--- config.mk ---
export PLATFORM = ihp-sg13g2
export DESIGN_NAME = dac_spi_receiver
export DESIGN_NICKNAME = d
export VERILOG_FILES = /design/src/rtl/dac_spi_pkg.sv /design/src/rtl/dac_spi_receiver_sync_edge_det.sv /design/src/rtl/dac_spi_receiver.sv
export SDC_FILE = /design/constraint.sdc
export NUM_CORES = 1
export LEC_CHECK = 0
export BUFFER_PORTS_ARGS = -buffer_cell sg13g2_buf_2
export CELL_PAD_IN_SITES_DETAIL_PLACEMENT = 0
export CELL_PAD_IN_SITES_GLOBAL_PLACEMENT = 1
export CORE_MARGIN = 25
export CORE_UTILIZATION = 32
export CTS_CLUSTER_DIAMETER = 30
export DETAILED_ROUTE_END_ITERATION = 8
export MAX_ROUTING_LAYER = Metal4
export PLACE_DENSITY_LB_ADDON = 0.1
export SYNTH_ARGS = -nofsm -noshare
export SYNTH_HDL_FRONTEND = slang
export SYNTH_SLANG_ARGS = --single-unit
--- constraint.sdc ---
create_clock -name clk_i -period 4.2 [get_ports clk_i]
set_clock_uncertainty 0.05 [all_clocks]
set_input_delay 0 -clock clk_i [delete_from_list [all_inputs] [get_ports clk_i]]
set_output_delay 0 -clock clk_i [all_outputs]
set_load 0.02 [all_outputs]
--- src/rtl/dac_spi_pkg.sv ---
// rtl/dac_spi_pkg.sv - frame layout, command codes and FSM encoding for the DAC SPI receiver
package dac_spi_pkg;

    localparam int FRAME_BITS = 32;
    localparam int DATA_W     = 12;
    localparam int NUM_CH     = 4;
    localparam int CNT_W      = 6;

    localparam logic [CNT_W-1:0] FRAME_CNT = CNT_W'(FRAME_BITS);
    localparam logic [CNT_W-1:0] CNT_MAX   = '1;

    localparam int CMD_LSB  = 20;
    localparam int ADDR_LSB = 16;
    localparam int DATA_LSB = 4;

    localparam logic [3:0] CMD_WR     = 4'b0000;
    localparam logic [3:0] CMD_UPD    = 4'b0001;
    localparam logic [3:0] CMD_WR_UPD = 4'b0011;
    localparam logic [3:0] CMD_PWDN   = 4'b0100;
    localparam logic [3:0] CMD_NOP    = 4'b1111;
    localparam logic [3:0] ADDR_ALL   = 4'hF;

    localparam logic [1:0] ST_IDLE   = 2'd0;
    localparam logic [1:0] ST_SHIFT  = 2'd1;
    localparam logic [1:0] ST_DECODE = 2'd2;

    typedef struct packed {
        logic [3:0]        cmd;
        logic [3:0]        addr;
        logic [DATA_W-1:0] data;
    } frame_t;

    function automatic frame_t decode_frame(input logic [FRAME_BITS-1:0] sr);
        frame_t f;
        f.cmd  = sr[CMD_LSB +: 4];
        f.addr = sr[ADDR_LSB +: 4];
        f.data = sr[DATA_LSB +: DATA_W];
        return f;
    endfunction

    function automatic logic ch_sel(input logic [3:0] addr, input int ch);
        return (addr == ADDR_ALL) || (addr == 4'(ch));
    endfunction

endpackage

--- src/rtl/dac_spi_receiver_sync_edge_det.sv ---
// rtl/dac_spi_receiver_sync_edge_det.sv - two-flop synchroniser with rise/fall pulses
module sync_edge_det (
    input  logic clk_i,
    input  logic rst_ni,
    input  logic d_i,
    output logic level_o,
    output logic rise_o,
    output logic fall_o
);

    logic [2:0] sync_q;

    always_ff @(posedge clk_i or negedge rst_ni) begin
        if (!rst_ni) begin
            sync_q <= 3'b000;
        end else begin
            sync_q <= {sync_q[1:0], d_i};
        end
    end

    assign level_o = sync_q[1];
    assign rise_o  = sync_q[1] & ~sync_q[2];
    assign fall_o  = ~sync_q[1] & sync_q[2];

endmodule

--- src/rtl/dac_spi_receiver.sv ---
// rtl/dac_spi_receiver.sv - LTC2624-style SPI slave model; DAC_RX_ERR_CNT_EN adds err_cnt_o
module dac_spi_receiver
    import dac_spi_pkg::*;
(
    input  logic                     clk_i,
    input  logic                     rst_ni,
    input  logic                     spi_sck_i,
    input  logic                     spi_mosi_i,
    input  logic                     dac_cs_i,
    input  logic                     dac_clr_i,
    output logic                     frame_vld_o,
    output logic                     frame_err_o,
    output logic [3:0]               cmd_o,
    output logic [3:0]               addr_o,
    output logic [DATA_W-1:0]        data_o,
    output logic [NUM_CH*DATA_W-1:0] dac_out_o,
`ifdef DAC_RX_ERR_CNT_EN
    output logic [7:0]               err_cnt_o,
`endif
    output logic [NUM_CH-1:0]        pwr_dn_o
);

    logic sck_lvl, sck_rise, sck_fall;
    logic mosi_lvl, mosi_rise, mosi_fall;
    logic cs_lvl, cs_rise, cs_fall;

    sync_edge_det u_sck  (.clk_i(clk_i), .rst_ni(rst_ni), .d_i(spi_sck_i),
                          .level_o(sck_lvl), .rise_o(sck_rise), .fall_o(sck_fall));
    sync_edge_det u_mosi (.clk_i(clk_i), .rst_ni(rst_ni), .d_i(spi_mosi_i),
                          .level_o(mosi_lvl), .rise_o(mosi_rise), .fall_o(mosi_fall));
    sync_edge_det u_cs   (.clk_i(clk_i), .rst_ni(rst_ni), .d_i(dac_cs_i),
                          .level_o(cs_lvl), .rise_o(cs_rise), .fall_o(cs_fall));

    logic unused_sync;
    assign unused_sync = sck_lvl ^ sck_fall ^ mosi_rise ^ mosi_fall ^ cs_lvl;

    // Clear only needs a level, so a plain two-flop chain is enough.
    logic [1:0] clr_sync_q;
    always_ff @(posedge clk_i or negedge rst_ni) begin
        if (!rst_ni) begin
            clr_sync_q <= 2'b00;
        end else begin
            clr_sync_q <= {clr_sync_q[0], dac_clr_i};
        end
    end
    logic clr_active;
    assign clr_active = ~clr_sync_q[1];

    logic [1:0]            state_q, state_d;
    logic [FRAME_BITS-1:0] shift_q, shift_d;
    logic [CNT_W-1:0]      cnt_q, cnt_d;

    always_comb begin
        state_d = state_q;
        shift_d = shift_q;
        cnt_d   = cnt_q;
        case (state_q)
            ST_IDLE: begin
                if (cs_fall) begin
                    state_d = ST_SHIFT;
                    shift_d = '0;
                    cnt_d   = '0;
                end
            end
            ST_SHIFT: begin
                if (sck_rise) begin
                    shift_d = {shift_q[FRAME_BITS-2:0], mosi_lvl};
                    if (cnt_q != CNT_MAX) begin
                        cnt_d = cnt_q + 1'b1;
                    end
                end
                if (cs_rise) begin
                    state_d = ST_DECODE;
                end
            end
            default: state_d = ST_IDLE;
        endcase
    end

    logic   frame_ok, frame_bad;
    frame_t frame;
    assign frame_ok  = (state_q == ST_DECODE) && (cnt_q == FRAME_CNT);
    assign frame_bad = (state_q == ST_DECODE) && (cnt_q != FRAME_CNT);
    assign frame     = decode_frame(shift_q);

    logic [NUM_CH-1:0][DATA_W-1:0] inp_q, inp_d, dac_q, dac_d;
    logic [NUM_CH-1:0]             pd_q, pd_d;

    always_comb begin
        inp_d = inp_q;
        dac_d = dac_q;
        pd_d  = pd_q;
        if (frame_ok) begin
            for (int ch = 0; ch < NUM_CH; ch++) begin
                if (ch_sel(frame.addr, ch)) begin
                    case (frame.cmd)
                        CMD_WR: begin
                            inp_d[ch] = frame.data;
                            pd_d[ch]  = 1'b0;
                        end
                        CMD_UPD: begin
                            dac_d[ch] = inp_q[ch];
                            pd_d[ch]  = 1'b0;
                        end
                        CMD_WR_UPD: begin
                            inp_d[ch] = frame.data;
                            dac_d[ch] = frame.data;
                            pd_d[ch]  = 1'b0;
                        end
                        CMD_PWDN: pd_d[ch] = 1'b1;
                        default:  ;
                    endcase
                end
            end
        end
        // Clear wins over any write decoded in the same cycle.
        if (clr_active) begin
            inp_d = '0;
            dac_d = '0;
            pd_d  = '0;
        end
    end

    logic [3:0]        cmd_q, addr_q;
    logic [DATA_W-1:0] data_q;
    logic              vld_q, err_q;

    always_ff @(posedge clk_i or negedge rst_ni) begin
        if (!rst_ni) begin
            state_q <= ST_IDLE;
            shift_q <= '0;
            cnt_q   <= '0;
            inp_q   <= '0;
            dac_q   <= '0;
            pd_q    <= '0;
            cmd_q   <= '0;
            addr_q  <= '0;
            data_q  <= '0;
            vld_q   <= 1'b0;
            err_q   <= 1'b0;
        end else begin
            state_q <= state_d;
            shift_q <= shift_d;
            cnt_q   <= cnt_d;
            inp_q   <= inp_d;
            dac_q   <= dac_d;
            pd_q    <= pd_d;
            vld_q   <= frame_ok;
            err_q   <= frame_bad;
            if (frame_ok) begin
                cmd_q  <= frame.cmd;
                addr_q <= frame.addr;
                data_q <= frame.data;
            end
        end
    end

`ifdef DAC_RX_ERR_CNT_EN
    logic [7:0] err_cnt_q;
    always_ff @(posedge clk_i or negedge rst_ni) begin
        if (!rst_ni) begin
            err_cnt_q <= 8'd0;
        end else if (frame_bad && (err_cnt_q != 8'hFF)) begin
            err_cnt_q <= err_cnt_q + 8'd1;
        end
    end
    assign err_cnt_o = err_cnt_q;
`endif

    assign frame_vld_o = vld_q;
    assign frame_err_o = err_q;
    assign cmd_o       = cmd_q;
    assign addr_o      = addr_q;
    assign data_o      = data_q;
    assign dac_out_o   = dac_q;
    assign pwr_dn_o    = pd_q;

endmodule

Yosys cells after proc, flatten, opt, wreduce, memory -nomap -nowiden
Index checks and enable logic that the tools add are counted.
Widths: inputs -> output; s select.

operators by class
  add/sub/neg operators = 1
  equality and inequality tests = 24
  mux-type cells = 34
  bitwise gates (word level) = 6
  reductions and logical operators = 27

operators by type and width
  kind                 count
  $mux 48              4
  $mux 12              9
  $pmux 12 s2          4
  $mux 24              2
  $pmux 24 s2          1
  $reduce_and 3->1     13
  $mux 6               3
  $eq 4x2->1 const B   3
  $ne 6x6->1 const B   2
  $pmux 6 s2           1
  $ne 2x1->1 const B   5
  $ne 2x2->1 const B   5
  $eq 4x1->1 const B   2
  $logic_not 4->1      2
  $mux 4               2
  $add 6x1->6 const B  1
  $eq 6x6->1 const B   1
  $eq 4x3->1 const B   1
  $eq 4x4->1 const B   1
  $logic_or 1x1->1     4
  $mux 1               4
  $mux 2               2
  $pmux 2 s2           1
  $reduce_and 4->1     1
  other kinds (13)     18

word-level totals
  register bits = 164
  output and inout bits = 74
  word-level logic and storage cells = 116

Longest topological paths before layout
Gate-level depths: netlist of run 1.

  depth after elaboration = 6
  gate-level depth with buffers = 9

Cells and area by module
Synthesis of run 1 repeated with hierarchy kept, for this count alone.

second synthesis, totals
  cell total of the unflattened synthesis = 739
  area, all modules = 14049.9 µm²

by module, submodules not included
  module            instances  cells an instance  area an instance (µm²)
  dac_spi_receiver  1          724                13554.6
  sync_edge_det     3          5                  165.1

Least setup slack after synthesis of run 1
Ideal clock, no wire load.

  kind = register -> register
  from = register cnt_q[0]
  to = register inp_q[30] (netlist name)
  arrival = 1.156 ns
  slack = 2.867 ns
  cell stages (with the launch flop) = 9
  period minus slack after synthesis = 1.333 ns
  path through = dfrbpq_1 > buf_8 > nor4_2 > nand3_1 > buf_4 > nor4_2 > buf_8 > nand2_2 > a21oi_2

between the ends
  word-level cells in the longest chain between the ends = 4

RTL lines
  element                            line                     RTL
  start, declared                    dac_spi_receiver.sv:51   logic [CNT_W-1:0] cnt_q, cnt_d;
  start signal, assigned             dac_spi_receiver.sv:144  cnt_q <= cnt_d;
  $eq 6x6->1                         dac_spi_receiver.sv:82   assign frame_ok = (state_q == ST_DECODE) && (cnt_q == FRAME_CNT);
  $logic_and 1x1->1                  dac_spi_receiver.sv:82
  $ne 2x1->1 (no source line)        -
  $reduce_and 3->1 (no source line)  -
  end signal, assigned               dac_spi_receiver.sv:145  inp_q <= inp_d;
  end, declared                      dac_spi_receiver.sv:86   logic [NUM_CH-1:0][DATA_W-1:0] inp_q, inp_d, dac_q, dac_d;

No other way between the ends.
A chain may end at the register's enable or synchronous reset.

Worst setup path in the final report of run 1
  from = register cnt_q[0]
  to = register inp_q[25] (netlist name)

Same word-level chain as after synthesis.

==> flow_metrics.py, run 1 <==
metrics = {
    "timing": {
        "slew_violations": 0,
        "finalSetupTns_ns": 0,
        "setup_violations": 0,
        "worst_slew_margin_rel_pct": 81.0,
        "max_freq_mhz": 424,
        "finalWorstPathRequiredPeriod_ns": 2.36,
        "grt_setup_unrepaired": "false",
        "timing_worst_slew_pin_value_ns": 0.475,
        "report.final.hold_viol_count": 0,
        "number_of_max_fanout_violations_in_the_final_report": 1,
        "final_min_period_over_clock_period_pct": 56.1,
    },
    "floorplan": {
        "die_width_um": 258,
        "die_h_um": 258,
        "num_rows": 54,
        "core_area_um2": 42200,
        "die_area_um2": 66400,
        "tap_cells": 0,
        "ioPinCount": 80,
        "initial_core_util_pct": 32.7,
    },
    "worst_setup_path": {
        "timing.critical_path.slowest_stage_cell": "sg13g2_nand3_1",
        "crit_path_start_kind": "flip-flop",
        "path_common_cell": "sg13g2_buf_1",
        "cp_num_buf_inv": 4,
        "cp.arrival_ns": 2.56,
        "slowest_delay_ns": 0.36,
        "worst-setup-path-type": "reg2reg",
        "worst_path_cell_trace": "nor4_2 > nand3_1 > buf_1 > buf_1 > nor4_2 > buf_1 > buf_1 > nand2b_1 > a21oi_2",
        "critical_path_required_ns": 4.40,
        "cp-end-kind": "flip-flop",
        "critical-path-top-delay-family": "simple AND/OR/NAND/NOR gates",
        "critical_path_peak_fanout": 8,
    },
    "clock_network": {
        "cts_max_path_buffers": 3,
        "clk-insertion-delay-late_ns": 0.37,
        "cts_buffers": 49,
        "clk_transition_reported_paths_ns": 0.03,
        "clock_tree_from_tritoncts": "done",
        "clock-root-buffer": "sg13g2_buf_8",
        "post_cts.repair.setup_buffers": 0,
        "cts_max_level": 5,
        "cts_num_sinks": 164,
    },
    "placement": {
        "port-buffer-count": 79,
        "dp.cells": 850,
        "hpwlAfterDp_um": 21200,
        "place.gp.congestion": 0.617,
    },
    "yosys": {
        "yosys_most_used_dff": "sg13g2_dfrbpq_1",
        "portion_of_netlist_area_occupied_by_mux_cells_pct": 7.50,
        "synth_simple_gate_area_share_pct": 15.4,
        "synth.area.top_cells": "sg13g2_dfrbpq_1 (58%), sg13g2_mux2_1 (7.5%), sg13g2_nand2_1 (5.9%), sg13g2_o21ai_1 (3.6%), sg13g2_nand2b_1 (3.4%)",
        "synth_compound_area_share_pct": 12.0,
        "synth_commonest_cells": "sg13g2_dfrbpq_1 (164), sg13g2_nand2_1 (112), sg13g2_mux2_1 (57)",
        "synth_cell_type_count": 31,
        "syn-cell-area_um2": 13800,
        "synth.yosys.seq_area_share_pct": 58.2,
        "synth_comb_area_leader": "simple AND/OR/NAND/NOR gates",
        "synth_top_area_cell": "sg13g2_dfrbpq_1",
        "post_synth.cell_area_avg_um2": 18.6,
        "synth.net_count": 747,
        "gate_count_after_technology_mapping": 741,
        "synth-seq-cells": 164,
        "post-synth-top-area-fraction_pct": 58.2,
        "post_synth_xor_area_fraction_pct": 0.316,
        "synthMostInstantiatedCell": "sg13g2_dfrbpq_1",
        "yosys_warnings": 1,
    },
    "cells_and_area": {
        "finalNonFillerCells": 908,
        "post_layout_nets": 912,
        "synthToLayoutAreaGrowth_pct": 17.4,
        "drive_above_1_share_pct": 19.8,
        "utilization_pct": 38.3,
        "antenna_diode_instance_count": 0,
    },
    "global_route": {
        "grt_pass1_vias": 6023,
        "grt_first_pass_wirelength_um": 43400,
        "grt_overflow": 0,
        "gr-usage-all-layers_pct": 8.00,
        "antenna_violations_before_repair": 0,
        "grt_max_degree": 17,
    },
    "routing": {
        "vias": 5508,
        "detail-route-antenna-nets": 0,
        "drt_total_wl_um": 28500,
        "initialDrtViolationCount": 196,
        "post-route-drc-count": 0,
        "drt-vias-per-instance": 6.07,
        "first_pass_iters": 6,
        "wl_per_cell_um": 31.4,
    },
    "worst_hold_path": {
        "class_of_the_worst_hold_path": "in2reg",
    },
    "power": {
        "cellLeakagePower_nw": 1710,
        "irDropWorstVdd_v": 0.00748,
        "power_density_nw_per_um2": 240,
    },
    "run": {
        "timing.max_cap.violations": 0,
    },
    "outcome": {
        "outcome": "finished, violations left",
        "violated_checks": "fanout limit",
    },
}
worst reg2reg max path: cells and delay by family, from the launching register on:
kind | cells | stage delay (ns)
compound gates | 1 | 0.05
simple gates | 4 | 1.00
flops | 1 | 0.23
buf+inv | 4 | 0.89
sequential cells by signal (all words and copies together), names as in the netlist:
signal and cells:
clr_sync_q 2, dac_out_o 48, shift_q 24, data_o 12, frame_err_o 1, addr_o 4, state_q 2, inp_q 48
pwr_dn_o 4, frame_vld_o 1, u_cs.sync_q 3, cnt_q 6, u_sck.sync_q 3, u_mosi.sync_q 2, cmd_o 4
layout by cell type (no fill, tap or decap):
| cell | n |
|---|---|
| sg13g2_xor2_1 | 1 |
| sg13g2_buf_1 | 92 |
| sg13g2_buf_16 | 16 |
| sg13g2_and3_1 | 3 |
| sg13g2_nand3_1 | 9 |
| sg13g2_mux2_1 | 57 |
| sg13g2_buf_2 | 79 |
| sg13g2_dfrbpq_1 | 164 |
| sg13g2_or3_1 | 2 |
| sg13g2_and4_1 | 2 |
| sg13g2_o21ai_1 | 55 |
| sg13g2_a21oi_2 | 22 |
| sg13g2_buf_8 | 33 |
| sg13g2_nor4_1 | 5 |
| sg13g2_nor2b_1 | 7 |
| sg13g2_nor2_1 | 7 |
| sg13g2_a22oi_1 | 18 |
| sg13g2_nand2_2 | 22 |
| sg13g2_and2_1 | 3 |
| sg13g2_dlygate4sd3_1 | 5 |
| sg13g2_a21o_1 | 19 |
| sg13g2_nor3_2 | 2 |
| sg13g2_inv_1 | 60 |
| sg13g2_nor4_2 | 5 |
| sg13g2_xnor2_1 | 2 |
| sg13g2_nand2_1 | 112 |
| sg13g2_nor3_1 | 5 |
| sg13g2_nand4_1 | 2 |
| sg13g2_nand2b_1 | 52 |
| sg13g2_a21oi_1 | 44 |
| sg13g2_inv_2 | 1 |
| sg13g2_or2_1 | 2 |
routing by layer:
layer / routed length (µm) / global-route usage (%) / vias to the layer above
Metal1: - / - / 2913
Metal2: 14700 / 13.5 / 2549
Metal3: 13600 / 9.87 / 46
Metal4: 231 / 0.112 / 0
Metal5: 0 / - / -
metrics by stage:
step	area [µm²]	power [mW]	worst slack, ns	hold WS [ns]
2_1_floorplan	13800	2.22	2.87	-0.0178
3_3_place_gp	14600	2.25	1.97	0.0412
3_5_place_dp	14600	2.26	1.82	0.0418
4_1_cts	16200	3.91	1.82	0.00650
5_1_grt	16200	3.99	1.62	0.00476
6_report	16200	3.89	1.84	0.0389
where the power goes:
part / total (mW) / internal, mW / switching (mW)
Clock: 1.65 / 1.13 / 0.513
Sequential: 2.15 / 2.14 / 0.0134
Combinational: 0.0884 / 0.0260 / 0.0623
Total: 3.89 / 3.30 / 0.589
what timing repair did:
item                      in CTS  in global routing
hold buffers                   5                  0
hold endpoints to repair       5                  0
gates resized for setup        0                  0
cells by family after synthesis:
family,count (synthesis)
AO/OA/AOI/OAI,158
buffers and inverters,119
multiplexers,57
flip-flops,164
AND/OR/NAND/NOR,240
XOR/XNOR,3
worst paths after layout:
path	cells past startpoint	slack (ns)	end	from
min reg2reg	0	0.14	u_sck.sync_q[1]	u_sck.sync_q[0]
max	9	1.84	inp_q[25]	cnt_q[0]
max reg2reg	9	1.84	inp_q[25]	cnt_q[0]
max in group asynchronous	7	2.69	addr_o[1]	rst_ni
min in group asynchronous	2	0.13	inp_q[40]	rst_ni
min	2	0.04	u_cs.sync_q[0]	dac_cs_i
cell type report:
type / instances / area, µm²
sequential: 164 / 8030
multi-input combinational: 458 / 4850
clock buffer: 49 / 1500
inverter: 57 / 312
timing repair buffer: 176 / 1470
fill: 2656 / 26000
clock inverter: 4 / 21.8
Power figures use the tool's default switching activity.
==> run 2: changes to the inputs <==
--- a/config.mk
+++ b/config.mk
@@ -5,6 +5,7 @@
 export SDC_FILE = /design/constraint.sdc
 export NUM_CORES = 1
 export LEC_CHECK = 0
+export ABC_AREA = 1
 export BUFFER_PORTS_ARGS = -buffer_cell sg13g2_buf_2
 export CELL_PAD_IN_SITES_DETAIL_PLACEMENT = 0
 export CELL_PAD_IN_SITES_GLOBAL_PLACEMENT = 1
==> constraint.sdc (replaced) <==
create_clock -name clk_i -period 2 [get_ports clk_i]
set_clock_uncertainty 0.05 [all_clocks]
set_input_delay 0 -clock clk_i [delete_from_list [all_inputs] [get_ports clk_i]]
set_output_delay 0 -clock clk_i [all_outputs]
set_load 0.02 [all_outputs]
==> run 2 against run 1 <==
Against the previous run: the run still ends with fanout limit unresolved; total power grew 110%; cell count increased by 17%; via count increased by 15%; highest routed layer unchanged.
==> flow_metrics.py, run 2 <==
metrics = {
    "outcome": {
        "outcome": "finished, violations left",
        "violated_checks": "fanout limit",
    },
    "global_route": {
        "grt_pass1_vias": 6937,
        "grt_first_pass_wirelength_um": 47400,
        "grt_overflow": 0,
        "gr-usage-all-layers_pct": 8.55,
        "grt_use_metal2_pct": 14.2,
        "grt_util_metal3_pct": 10.8,
        "gr-usage-metal4_pct": 0.0588,
        "grt_max_degree": 17,
        "grt.busiest_layer": "Metal2",
        "antenna_violations_before_repair": 0,
    },
    "worst_hold_path": {
        "class_of_the_worst_hold_path": "in2reg",
    },
    "cells_and_area": {
        "layout_common_cells": "sg13g2_nand2_1 (322), sg13g2_dfrbpq_1 (164), sg13g2_nand3_1 (133)",
        "final_common_cell": "sg13g2_nand2_1",
        "drive_above_1_share_pct": 14.4,
        "synthToLayoutAreaGrowth_pct": 17.8,
        "post_layout_nets": 1063,
        "layout.filler_cells": 2741,
        "antenna_diode_instance_count": 0,
    },
    "routing": {
        "vias": 6343,
        "drt-vias-per-instance": 5.99,
        "first_pass_iters": 4,
        "initialDrtViolationCount": 303,
        "wl_per_cell_um": 29.0,
        "post-route-drc-count": 0,
        "detail-route-antenna-nets": 0,
        "drt_total_wl_um": 30700,
    },
    "yosys": {
        "synth-seq-cells": 164,
        "synth.net_count": 880,
        "synth_simple_gate_area_share_pct": 32.1,
        "portion_of_netlist_area_occupied_by_mux_cells_pct": 0,
        "synth_compound_area_share_pct": 3.39,
        "synthMostInstantiatedCell": "sg13g2_nand2_1",
        "synth_top_area_cell": "sg13g2_dfrbpq_1",
        "syn-cell-area_um2": 13900,
        "post_synth_xor_area_fraction_pct": 0,
        "yosys_warnings": 1,
        "yosys_most_used_dff": "sg13g2_dfrbpq_1",
        "synth_commonest_cells": "sg13g2_nand2_1 (322), sg13g2_dfrbpq_1 (164), sg13g2_nand3_1 (133)",
        "synth_comb_area_leader": "simple AND/OR/NAND/NOR gates",
        "synth.area.top_cells": "sg13g2_dfrbpq_1 (58%), sg13g2_nand2_1 (17%), sg13g2_nand3_1 (8.7%), sg13g2_nand4_1 (3.8%), sg13g2_o21ai_1 (3.0%)",
        "synth.yosys.seq_area_share_pct": 57.8,
        "post-synth-top-area-fraction_pct": 57.8,
        "post_synth.cell_area_avg_um2": 15.9,
        "gate_count_after_technology_mapping": 874,
        "synth_cell_type_count": 21,
    },
    "clock_network": {
        "clock-root-buffer": "sg13g2_buf_8",
        "post_cts_resized": 0,
        "post_cts.repair.setup_buffers": 0,
        "clk_transition_reported_paths_ns": 0.03,
        "cts_buffers": 49,
        "cts_max_path_buffers": 3,
        "clk-insertion-delay-late_ns": 0.36,
        "cts_max_level": 5,
        "cts_num_sinks": 164,
        "holdBufCountCts": 5,
        "clock_tree_from_tritoncts": "done",
    },
    "timing": {
        "finalSetupTns_ns": 0,
        "slew_violations": 0,
        "worst_slew_margin_rel_pct": 83.2,
        "finalWorstPathRequiredPeriod_ns": 1.61,
        "max_freq_mhz": 621,
        "worst_hold_slack_ns": 0.0454,
        "final_min_period_over_clock_period_pct": 80.5,
        "grt_setup_unrepaired": "false",
        "report.final.hold_viol_count": 0,
        "timing_worst_slew_pin_value_ns": 0.422,
        "number_of_max_fanout_violations_in_the_final_report": 1,
        "setup_violations": 0,
    },
    "floorplan": {
        "die_area_um2": 66800,
        "initial_core_util_pct": 32.8,
        "die_width_um": 258,
        "ioPinCount": 80,
        "tap_cells": 0,
        "num_rows": 54,
        "core_area_um2": 42400,
        "die_h_um": 258,
    },
    "worst_setup_path": {
        "cp.arrival_ns": 1.79,
        "cp-end-kind": "flip-flop",
        "crit_path_start_kind": "flip-flop",
        "worst-setup-path-type": "reg2reg",
        "critical_path_peak_fanout": 8,
        "critical_path_required_ns": 2.18,
    },
    "power": {
        "irDropWorstVdd_v": 0.0108,
        "cellLeakagePower_nw": 1700,
        "power_density_nw_per_um2": 503,
    },
    "placement": {
        "place.gp.congestion": 0.586,
        "hpwlAfterDp_um": 24100,
        "port-buffer-count": 79,
    },
    "run": {
        "timing.max_cap.violations": 0,
    },
}
==> run 2: cell types whose count changed in the layout (fill, tap and decap cells not counted), moves of 7 or more <==
cell	delta
sg13g2_buf_2	+7
sg13g2_a21o_1	-19
sg13g2_nand3_1	+124
sg13g2_o21ai_1	-9
sg13g2_a22oi_1	-18
sg13g2_a21oi_1	-38
sg13g2_nand2_1	+210
sg13g2_a21oi_2	-22
sg13g2_nand2_2	-16
sg13g2_nor2_1	+9
sg13g2_nand4_1	+47
sg13g2_nand2b_1	-51
sg13g2_mux2_1	-57
sg13g2_buf_1	+10
==> run 2: final timing paths <==
kind | depth (start not counted) | to | start | slack (ns)
hold reg to reg | 0 | u_cs.sync_q[1] | u_cs.sync_q[0] | 0.14
min in group asynchronous | 2 | cmd_o[1] | rst_ni | 0.21
setup / recovery | 8 | shift_q[19] | state_q[0] | 0.39
hold / removal | 2 | u_mosi.sync_q[0] | spi_mosi_i | 0.05
max in group asynchronous | 5 | inp_q[44] | rst_ni | 0.96
setup reg to reg | 8 | shift_q[19] | state_q[0] | 0.39
==> run 2: logic make-up after synthesis <==
logic type,after synthesis
buffers and inverters,113
AND/OR/NAND/NOR,545
flip-flops,164
AO/OA/AOI/OAI,52
==> run 2: cell type report <==
class / count / area [µm²] / area share (%)
flip-flops and latches: 164 / 8030 / 49.0
inverters: 52 / 285 / 1.74
clock buffers: 49 / 1500 / 9.18
multi-input cells: 597 / 4940 / 30.1
repair buffers: 193 / 1600 / 9.78
clock inverters: 4 / 21.8 / 0.133
==> run 2: report_power, final <==
| part | total, mW | switching (mW) | internal, mW |
|---|---|---|---|
| Sequential | 4.53 | 0.0240 | 4.50 |
| Combinational | 0.280 | 0.206 | 0.0732 |
| Clock | 3.44 | 1.06 | 2.37 |
| Total | 8.24 | 1.29 | 6.95 |
==> run 2: through the flow <==
| stage | utilization (%) | area [µm²] | std cells | worst slack [ns] | total power [mW] |
|---|---|---|---|---|---|
| global placement | 34.8 | 14800 | 1001 | 0.372 | 4.83 |
| floorplan | - | 13900 | 874 | 0.925 | 4.73 |
| global route | 38.6 | 16400 | 1059 | 0.227 | 8.48 |
| detailed placement | 34.8 | 14800 | 1001 | 0.382 | 4.84 |
| CTS | 38.6 | 16400 | 1059 | 0.381 | 8.30 |
| finish | 38.6 | 16400 | 1059 | 0.391 | 8.24 |
==> run 2: critical path, cell delays in order, from the launching register on <==
cell and delay (ns):
sg13g2_dfrbpq_1 0.19, sg13g2_inv_1 0.06, sg13g2_nor2_2 0.14, sg13g2_nand3_1 0.30, sg13g2_nand2_1 0.23, sg13g2_buf_1 0.17, sg13g2_buf_1 0.18, sg13g2_nand3_1 0.11
sg13g2_o21ai_1 0.05
==> run 2: metal layers <==
layer	up-vias	wire length [µm]
Metal1	3364	-
Metal2	2926	15800
Metal3	53	14600
Metal5	-	0
Metal4	0	297
==> run 3: changes to the inputs <==
--- a/config.mk
+++ b/config.mk
@@ -5,7 +5,7 @@
 export SDC_FILE = /design/constraint.sdc
 export NUM_CORES = 1
 export LEC_CHECK = 0
-export ABC_AREA = 1
+export ABC_AREA = 0
 export BUFFER_PORTS_ARGS = -buffer_cell sg13g2_buf_2
 export CELL_PAD_IN_SITES_DETAIL_PLACEMENT = 0
 export CELL_PAD_IN_SITES_GLOBAL_PLACEMENT = 1
==> constraint.sdc (replaced) <==
create_clock -name clk_i -period 1.6 [get_ports clk_i]
set_clock_uncertainty 0.05 [all_clocks]
set_input_delay 0 -clock clk_i [delete_from_list [all_inputs] [get_ports clk_i]]
set_output_delay 0 -clock clk_i [all_outputs]
set_load 0.02 [all_outputs]
==> run 3 against run 2 <==
Against the previous run: sequential power increased by 25%; critical path depth did not move; via count shrank 11%; largest power group unchanged; highest routed layer unchanged; maximum frequency rose by 10%; cell count shrank 11%; the flow still finishes with violations (fanout limit); critical path type unchanged; critical endpoint is now dac_out_o[11]; non-clock buffer count is 14 higher; hold slack got worse by 0.0070 ns; core utilization rose by 0.75 points.
==> flow_metrics.py, run 3 (synthesized netlist as in run 1, its figures left out) <==
metrics = {
    "power": {
        "irDropWorstVdd_v": 0.00719,
        "power_density_nw_per_um2": 614,
        "report.power.total_mw": 10.2,
        "cellLeakagePower_nw": 1690,
    },
    "cells_and_area": {
        "final_common_cell": "sg13g2_dfrbpq_1",
        "utilization_pct": 39.4,
        "finalNonFillerCells": 939,
        "post_layout_nets": 943,
        "drive_above_1_share_pct": 23.3,
        "final_area_um2": 16600,
        "multi_input_comb_area_um2": 4880,
        "layout.filler_cells": 2645,
        "area.sequential_um2": 8030,
        "synthToLayoutAreaGrowth_pct": 20.5,
        "layout_common_cells": "sg13g2_dfrbpq_1 (164), sg13g2_nand2_1 (112), sg13g2_buf_2 (103)",
        "antenna_diode_instance_count": 0,
    },
    "global_route": {
        "grt_overflow": 0,
        "antenna_violations_before_repair": 0,
        "gr-usage-all-layers_pct": 8.04,
        "grt_max_degree": 17,
        "grt_first_pass_wirelength_um": 43500,
        "grt_pass1_vias": 6168,
    },
    "placement": {
        "place.gp.congestion": 0.622,
        "dp.cells": 880,
        "dp_worst_setup_slack_ns": 0.0684,
        "port-buffer-count": 79,
        "hpwlAfterDp_um": 21800,
        "dpl-instance-area_um2": 15000,
    },
    "worst_setup_path": {
        "slowest_delay_ns": 0.23,
        "path_common_cell": "sg13g2_buf_1",
        "worst_r2r_path_depth": 8,
        "critical_path_peak_fanout": 8,
        "cp-end-kind": "flip-flop",
        "timing.critical_path.slowest_stage_cell": "sg13g2_dfrbpq_1",
        "critical_path_required_ns": 1.79,
        "worst_path_cell_trace": "buf_1 > nor4_1 > nor3_2 > nor3_1 > buf_2 > buf_1 > nand2_1 > o21ai_1",
        "worst_r2r_startpoint": "shift_q[19]",
        "worst-setup-path-type": "reg2reg",
        "ff2ff_setup_slack_ns": 0.14,
        "cp.arrival_ns": 1.65,
        "crit_path_start_kind": "flip-flop",
        "worst_r2r_endpoint": "dac_out_o[11]",
    },
    "clock_network": {
        "clk-insertion-delay-late_ns": 0.37,
        "clock_tree_from_tritoncts": "done",
        "cts_num_sinks": 164,
        "clk_transition_reported_paths_ns": 0.03,
        "clock-root-buffer": "sg13g2_buf_8",
        "cts_max_level": 5,
        "cts_max_path_buffers": 3,
        "cts_buffers": 49,
    },
    "routing": {
        "drt_total_wl_um": 28600,
        "detail-route-antenna-nets": 0,
        "first_pass_iters": 4,
        "wl_per_cell_um": 30.5,
        "drt-vias-per-instance": 5.99,
        "initialDrtViolationCount": 181,
        "post-route-drc-count": 0,
        "vias": 5628,
    },
    "floorplan": {
        "ioPinCount": 80,
        "die_area_um2": 66400,
        "initial_core_util_pct": 32.7,
        "tap_cells": 0,
        "die_width_um": 258,
        "num_rows": 54,
        "core_area_um2": 42200,
        "die_h_um": 258,
    },
    "worst_hold_path": {
        "hold_end": "u_cs.sync_q[0]",
        "class_of_the_worst_hold_path": "in2reg",
        "min_delay_path_depth": 2,
        "hp-start": "dac_cs_i",
    },
    "outcome": {
        "outcome": "finished, violations left",
        "violated_checks": "fanout limit",
    },
    "timing": {
        "report.final.hold_viol_count": 0,
        "grt_setup_unrepaired": "true",
        "finalWorstPathRequiredPeriod_ns": 1.46,
        "layout_setup_ws_ns": 0.136,
        "timing_worst_slew_pin_value_ns": 0.325,
        "number_of_max_fanout_violations_in_the_final_report": 1,
        "max_freq_mhz": 683,
        "worst_slew_margin_rel_pct": 87.0,
        "setup_violations": 0,
        "final_min_period_over_clock_period_pct": 91.5,
        "slew_violations": 0,
    },
    "run": {
        "timing.max_cap.violations": 0,
    },
}
run 3: cell type report:
class / count / area share, %
sequential: 164 / 48.3
multi-input combinational: 458 / 29.4
inverter: 57 / 1.88
timing repair buffer: 207 / 11.3
clock inverter: 4 / 0.131
clock buffer: 49 / 9.05
run 3: report_power, final:
group / switching, mW / internal, mW / total, mW
sequential: 0.0369 / 5.61 / 5.65
clock: 1.33 / 2.97 / 4.30
combinational: 0.168 / 0.0845 / 0.253
run 3: worst max-delay path by stage:
stage | from | cells past startpoint | to
3_3_place_gp | cnt_q[0] | 8 | inp_q[42]
2_1_floorplan | cnt_q[0] | 8 | inp_q[30]
6_report | shift_q[19] | 8 | dac_out_o[11]
4_1_cts | cnt_q[0] | 8 | inp_q[39]
5_1_grt | cnt_q[1] | 8 | inp_q[1]
3_5_place_dp | cnt_q[0] | 8 | inp_q[39]
run 3: repair_timing:
item                                    4_1_cts  5_1_grt
hold buffers                                  5        0
hold endpoints to repair                      9        0
endpoints found under the setup margin        0       30
setup buffers                                 0        1
resized for setup                             0        7
run 3: through the flow:
stage,TNS [ns],hold WS [ns]
2_1_floorplan,0,-0.0178
3_3_place_gp,0,0.0423
5_1_grt,-0.00657,0.00289
4_1_cts,0,0.0100
6_report,0,0.0384
3_5_place_dp,0,0.0412
run 3: critical path, delay by kind of cell, from the launching register on:
| kind | cells | cell delay [ns] |
|---|---|---|
| AOI/OAI and AO/OA | 1 | 0.05 |
| buffers and inverters | 3 | 0.43 |
| DFF | 1 | 0.23 |
| and+or+nand+nor | 4 | 0.58 |
run 3: layer usage:
| metal | share of wire [%] | routed length, µm | track usage [%] | up-vias |
|---|---|---|---|---|
| Metal5 | 0 | 0 | - | - |
| Metal4 | 1.0 | 287 | 0.0329 | 0 |
| Metal3 | 47 | 13400 | 9.84 | 64 |
| Metal2 | 52 | 14900 | 13.7 | 2587 |
| Metal1 | - | - | - | 2977 |
